`src/rtl/bulls_cows_engine.sv`:
```
// Digit-guessing (xAyB) game engine: secret/guess entry with reject and undo,
// a one-slot-per-cycle scorer, a turn limit and acknowledge-gated result states.
module bulls_cows_engine #(
   parameter int DIGITS    = 4,
   parameter int BASE      = 10,
   parameter int MAX_TURNS = 5,
   parameter int UNIQUE    = 1,
   parameter int DW        = $clog2(BASE + 1)
) (
   input  logic                        CLK,
   input  logic                        RESET_N,
   input  logic                        enter_pulse,
   input  logic                        undo_pulse,
   input  logic                        ack_pulse,
   input  logic [DW-1:0]               digit_in,
   input  logic                        digit_valid,
   input  logic [DW-1:0]               rand_in,
   output logic [DIGITS*DW-1:0]        secret_flat,
   output logic [DIGITS*DW-1:0]        guess_flat,
   output logic [$clog2(DIGITS)-1:0]   cursor,
   output logic [3:0]                  turn_count,
   output logic [$clog2(DIGITS+1)-1:0] count_a,
   output logic [$clog2(DIGITS+1)-1:0] count_b,
   output logic [DIGITS-1:0]           hit_mask,
   output logic [DIGITS-1:0]           near_mask,
   output logic                        score_valid,
   output logic                        reject,
   output logic                        st_setup,
   output logic                        st_guess,
   output logic                        st_result,
   output logic                        st_win,
   output logic                        st_lose
);
   localparam int CW = $clog2(DIGITS);
   localparam int NW = $clog2(DIGITS + 1);
   localparam logic [DW-1:0] BLANK  = '1;
   localparam logic [DW-1:0] BASE_D = DW'(BASE);
   localparam logic [CW-1:0] LAST   = CW'(DIGITS - 1);
   localparam logic [CW-1:0] ONE_C  = CW'(1);
   localparam logic [NW-1:0] ALL    = NW'(DIGITS);
   localparam logic [3:0]    TURNS  = 4'(MAX_TURNS);

   typedef enum logic [2:0] {S_SETUP, S_GUESS, S_SCORE, S_RESULT, S_WIN, S_LOSE} state_t;
   state_t state, state_next;

   logic [DW-1:0] secret [DIGITS];
   logic [DW-1:0] guess  [DIGITS];
   logic [CW-1:0] score_idx;

   logic          in_setup, entry, have_cand, dup, cand_ok;
   logic [DW-1:0] cand;
   logic          do_undo, do_enter, do_reject, do_ack, score_last;
   logic          hit_j, near_j;
   logic [NW-1:0] count_a_next, count_b_next;
   logic [DIGITS-1:0] hit_mask_next, near_mask_next;

   for (genvar i = 0; i < DIGITS; i++) begin : g_pack
      assign secret_flat[i*DW +: DW] = secret[i];
      assign guess_flat[i*DW +: DW]  = guess[i];
   end

   // A blank slot can never match an accepted candidate: blank is >= BASE.
   always_comb begin
      in_setup  = (state == S_SETUP);
      entry     = in_setup || (state == S_GUESS);
      have_cand = digit_valid || in_setup;
      cand      = digit_valid ? digit_in : rand_in;
      dup       = 1'b0;
      for (int i = 0; i < DIGITS; i++) begin
         if (UNIQUE != 0 && ((in_setup && secret[i] == cand) || (!in_setup && guess[i] == cand)))
            dup = 1'b1;
      end
      cand_ok   = have_cand && (cand < BASE_D) && !dup;
      do_undo   = entry && undo_pulse;
      do_enter  = entry && enter_pulse && !undo_pulse && cand_ok;
      do_reject = entry && enter_pulse && !undo_pulse && !cand_ok;
      do_ack    = ack_pulse && (state == S_RESULT || state == S_WIN || state == S_LOSE);
   end

   always_comb begin
      hit_j  = (guess[score_idx] == secret[score_idx]);
      near_j = 1'b0;
      for (int k = 0; k < DIGITS; k++) begin
         if (CW'(k) != score_idx && guess[score_idx] == secret[k])
            near_j = 1'b1;
      end
      if (hit_j)
         near_j = 1'b0;
      score_last = (score_idx == LAST);
      // Slot 0 restarts the accumulation so the previous score is held until now.
      if (score_idx == '0) begin
         count_a_next   = NW'(hit_j);
         count_b_next   = NW'(near_j);
         hit_mask_next  = '0;
         near_mask_next = '0;
      end else begin
         count_a_next   = count_a + NW'(hit_j);
         count_b_next   = count_b + NW'(near_j);
         hit_mask_next  = hit_mask;
         near_mask_next = near_mask;
      end
      hit_mask_next[score_idx]  = hit_j;
      near_mask_next[score_idx] = near_j;
   end

   always_comb begin
      state_next = state;
      case (state)
         S_SETUP:  if (do_enter && cursor == LAST) state_next = S_GUESS;
         S_GUESS:  if (do_enter && cursor == LAST) state_next = S_SCORE;
         S_SCORE:  if (score_last) begin
                      if (count_a_next == ALL)       state_next = S_WIN;
                      else if (turn_count == TURNS)  state_next = S_LOSE;
                      else                           state_next = S_RESULT;
                   end
         S_RESULT: if (do_ack) state_next = S_GUESS;
         S_WIN,
         S_LOSE:   if (do_ack) state_next = S_SETUP;
         default:  state_next = S_SETUP;
      endcase
   end

   always_ff @(posedge CLK or negedge RESET_N) begin
      if (!RESET_N) begin
         state     <= S_SETUP;
         st_setup  <= 1'b1;
         st_guess  <= 1'b0;
         st_result <= 1'b0;
         st_win    <= 1'b0;
         st_lose   <= 1'b0;
      end else begin
         state     <= state_next;
         st_setup  <= (state_next == S_SETUP);
         st_guess  <= (state_next == S_GUESS);
         st_result <= (state_next == S_RESULT);
         st_win    <= (state_next == S_WIN);
         st_lose   <= (state_next == S_LOSE);
      end
   end

   always_ff @(posedge CLK or negedge RESET_N) begin
      if (!RESET_N) begin
         for (int i = 0; i < DIGITS; i++) begin
            secret[i] <= BLANK;
            guess[i]  <= BLANK;
         end
         cursor      <= '0;
         turn_count  <= '0;
         count_a     <= '0;
         count_b     <= '0;
         hit_mask    <= '0;
         near_mask   <= '0;
         score_idx   <= '0;
         score_valid <= 1'b0;
         reject      <= 1'b0;
      end else begin
         score_valid <= 1'b0;
         reject      <= do_reject;
         if (do_undo && cursor != '0) begin
            cursor <= cursor - ONE_C;
            if (in_setup) secret[cursor - ONE_C] <= BLANK;
            else          guess[cursor - ONE_C]  <= BLANK;
         end
         if (do_enter) begin
            if (in_setup) secret[cursor] <= cand;
            else          guess[cursor]  <= cand;
            if (cursor == LAST) begin
               cursor    <= '0;
               score_idx <= '0;
               if (in_setup) begin
                  for (int i = 0; i < DIGITS; i++) guess[i] <= BLANK;
               end else begin
                  turn_count <= turn_count + 4'd1;
               end
            end else begin
               cursor <= cursor + ONE_C;
            end
         end
         if (state == S_SCORE) begin
            score_idx   <= score_idx + ONE_C;
            count_a     <= count_a_next;
            count_b     <= count_b_next;
            hit_mask    <= hit_mask_next;
            near_mask   <= near_mask_next;
            score_valid <= score_last;
         end
         if (do_ack) begin
            cursor <= '0;
            for (int i = 0; i < DIGITS; i++) guess[i] <= BLANK;
            if (state != S_RESULT) begin
               for (int i = 0; i < DIGITS; i++) secret[i] <= BLANK;
               turn_count <= '0;
               count_a    <= '0;
               count_b    <= '0;
               hit_mask   <= '0;
               near_mask  <= '0;
            end
         end
      end
   end
endmodule
```
`config.mk`:
```
export PLATFORM = ihp-sg13g2
export DESIGN_NAME = bulls_cows_engine
export DESIGN_NICKNAME = d
export VERILOG_FILES = /design/src/rtl/bulls_cows_engine.sv
export SDC_FILE = /design/constraint.sdc
export NUM_CORES = 1
export LEC_CHECK = 0
export BUFFER_PORTS_ARGS = -buffer_cell sg13g2_buf_2
export CAP_MARGIN = 30
export CELL_PAD_IN_SITES_DETAIL_PLACEMENT = 0
export CELL_PAD_IN_SITES_GLOBAL_PLACEMENT = 1
export CORE_ASPECT_RATIO = 0.8
export CORE_UTILIZATION = 30
export CTS_CLUSTER_DIAMETER = 150
export DETAILED_ROUTE_END_ITERATION = 8
export PLACE_DENSITY_LB_ADDON = 0.1
export SYNTH_ARGS = -nofsm -noshare
export SYNTH_HDL_FRONTEND = slang
export SYNTH_SLANG_ARGS = --single-unit
```
`constraint.sdc`:
```
create_clock -name CLK -period 4.3 [get_ports CLK]
set_input_delay 1.075 -clock CLK [delete_from_list [all_inputs] [get_ports CLK]]
set_output_delay 1.075 -clock CLK [all_outputs]
set_load 0.01 [all_outputs]
```
==> flow_summary_export.csv <==
group,metric,value,unit
timing,setup_viol,0,
setup_path,crit_family,"buffers and inverters",
setup_path,worst_path_max_delay_cell,"mux2_1",
timing,tightest_slew,0.491,ns
synth,synth_cells,557,
timing,fin_setup_tns,0,ns
routing,first_pass_iters,4,
setup_path,crit_path_end_kind,"register",
timing,finalClockSkew,0.0108,ns
die,initial_core_util,30.6,%
power_and_ir_drop,power_density,350,nW/um^2
synth,yosysUniqueCellTypes,36,
timing,setup_ws,1.26,ns
place,place_congestion,0.464,
synth,synth_top_area_share,37.2,%
clock_network,clock-sinks,64,
timing,fmax,0.329,GHz
clock_network,clock_latency,0.30,ns
die,ioPinCount,73,
global_route,grt_usage,7.04,%
routing,routed_wl,21000,um
setup_path,critPathKind,"in -> reg",
timing,drv_fanout,1,
power_and_ir_drop,vdd_drop_max,3020,uV
final_layout,fin_cells,634,
clock_network,tritoncts,"done",
synth,avgSynthCellArea,15.1,sq um
synth,synthFlopType,"dfrbpq_1",
synth,yosysWarnings,1,
setup_path,startpoint_type,"input port",
final_layout,syn2layout_area_growth,11.9,%
routing,detail-route-antenna-nets,0,
clock_network,clk_pin_slew_worst_paths,0.03,ns
clock_network,holdBufCountCts,0,
routing,wl_per_cell,33.2,um
clock_network,post_cts.repair.setup_buffers,0,
setup_path,cp_common_cell,"buf_1",
setup_path,cp.required,4.47,ns
die,dieArea,41100,sq um
setup_path,cp_max_fo,8,
place,dp_cells,617,
die,row_count,39,
timing,slew_headroom,80.4,%
synth,ys_seq_elements,64,
synth,syn-num-nets,571,
run_status,violations,"max-fanout violations",
min_path,worstHoldPathType,"reg -> reg",
place,place_ws,0.963,ns
setup_path,path_buf_inv,5,
die,nWellTaps,0,
global_route,antenna_found_initial,0,
global_route,grt_overflow,0,
timing,finalMaxSlewViolations,0,
routing,dr_total_vias,4045,
clock_network,cts_max_level,4,
global_route,grt_max_degree,17,
place,dp_hpwl,16800,um
global_route,grt_pass1_vias,4470,
clock_network,ctsLongestPathBuffers,2,
synth,yosysTopAreaCell,"dfrbpq_1",
timing,hold_violations,0,
global_route,grt_pass1_wl,32600,um
routing,avgViaCountPerCell,6.38,
setup_path,cp.arrival,3.20,ns
final_layout,fin_nets,650,
run_status,status,"complete, but fails checks",
place,port_buffers,72,
timing,period_share,70.6,%
die,fp.dieW,222,um
timing,rsz0062_at_grt,"false",
setup_path,cp_slowest_stage_delay,0.30,ns
clock_network,cts-root-buf,"buf_8",
final_layout,layout-drive-gt1-share,15.9,%
power_and_ir_drop,leakagePower,1.17,uW
die,fp.dieH,185,um
clock_network,cts_made_buffers,17,
setup_path,r2r_slack,2.08,ns
synth,synth_common_cells,"dfrbpq_1, o21ai_1, xnor2_1, nand2_1, inv_1",
synth,synth.cell_area,8430,sq um
job,cap_violations,0,
die,coreArea,27500,sq um
synth,yosysSeqAreaShare,37.2,%
timing,post-route-min-period,3.04,ns
final_layout,n_antenna_cell,0,
routing,first_iter_violations,216,
synth,yosysMostFrequentCell,"dfrbpq_1",
clock_network,cts_resized,0,
setup_path,critical_path.cell_chain,"buf_2 -> buf_1 -> mux2_1 -> buf_1 -> xnor2_1 -> nor4_1 -> nor3_2 -> a22oi_1 -> nor3_2 -> buf_1 -> buf_1 -> nand4_1 -> a21oi_1",
routing,drc,0,
synth,synth_area_leaders,"dfrbpq_1, xnor2_1, o21ai_1",
layout make-up:
class	count	area, sq um
Fill cell	1854	18100
Sequential cell	64	3140
Multi-Input combinational cell	384	4270
Clock buffer	17	749
Timing Repair Buffer	122	1020
Inverter	47	258
placed cells by master (no fill, tap or decap), types with 2 or more instances in the layout:
cell type   n
nor2_1     35
mux4_1      8
nand3b_1    2
nand4_1    10
nand2b_1    9
inv_1      46
buf_2      73
xor2_1      4
and3_1      3
nand3_1    26
xnor2_1    50
a221oi_1   25
buf_16     16
nor4_2      5
nor2b_1    17
o21ai_1    57
a21oi_1    23
nor4_1      5
a22oi_1     6
a21o_1      2
and2_1     10
dfrbpq_1   64
nor3_1     16
nand2_1    49
buf_1      49
and4_1      2
or2_1       2
nor3_2      3
mux2_1     11
tightest hold or removal path, stage by stage, from the launching register on:
cell      delay, ns
dfrbpq_1       0.17
nand2b_1       0.04
o21ai_1        0.05
per-stage QoR:
stage / power [uW] / utilization (%) / hold slack, ns / instance area, sq um
final: 3300 / 34.2 / 0.300 / 9430
after global routing: 3510 / 34.2 / 0.329 / 9430
after CTS: 3340 / 34.2 / 0.303 / 9430
after detailed placement: 2540 / 31.5 / 0.293 / 8680
after global placement: 2550 / 31.5 / 0.296 / 8680
after floorplan: 2160 / - / 0.283 / 8430
power breakdown:
part	switching, uW	internal (uW)
Clock	224	556
Combinational	696	570
Sequential	178	1080
Total	1100	2210
logic make-up (layout without fill, tap and decap cells):
kind of cell              count (synthesis)  after routing  share of synthesized area [%]
xor gates and xnor gates                 54             54                           9.30
buffers and inverters                   109            186                           12.1
muxes                                    19             19                           5.99
DFF                                      64             64                           37.2
AOI/OAI and AO/OA                       113            113                           14.0
and+or+nand+nor                         198            198                           21.4
sequential cells by signal (all words and copies together) (netlist names), 2 cells and up:
register	count
score_idx	2
count_b	3
hit_mask	4
secret_flat	16
guess_flat	16
near_mask	4
state	3
cursor	2
count_a	3
turn_count	4
path summary, 6_finish.rpt:
check | startpoint | to | cells past startpoint
worst max-delay path | digit_valid | guess_flat[13] | 13
max in group asynchronous | RESET_N | guess_flat[5] | 4
worst max register to register | score_idx[0] | st_win | 10
worst min-delay path | hit_mask[0] | hit_mask[0] | 2
min in group asynchronous | RESET_N | st_lose | 1
worst min register to register | hit_mask[0] | hit_mask[0] | 2
layer usage:
metal | vias to the layer above | track usage [%] | routed length, um
Metal1 | 2111 | - | -
Metal3 | 47 | 12.7 | 10500
Metal4 | 0 | 0 | 237
Metal2 | 1887 | 15.7 | 10300
Metal5 | - | 0 | 0
No activity file was read; power rests on OpenSTA's default activity.
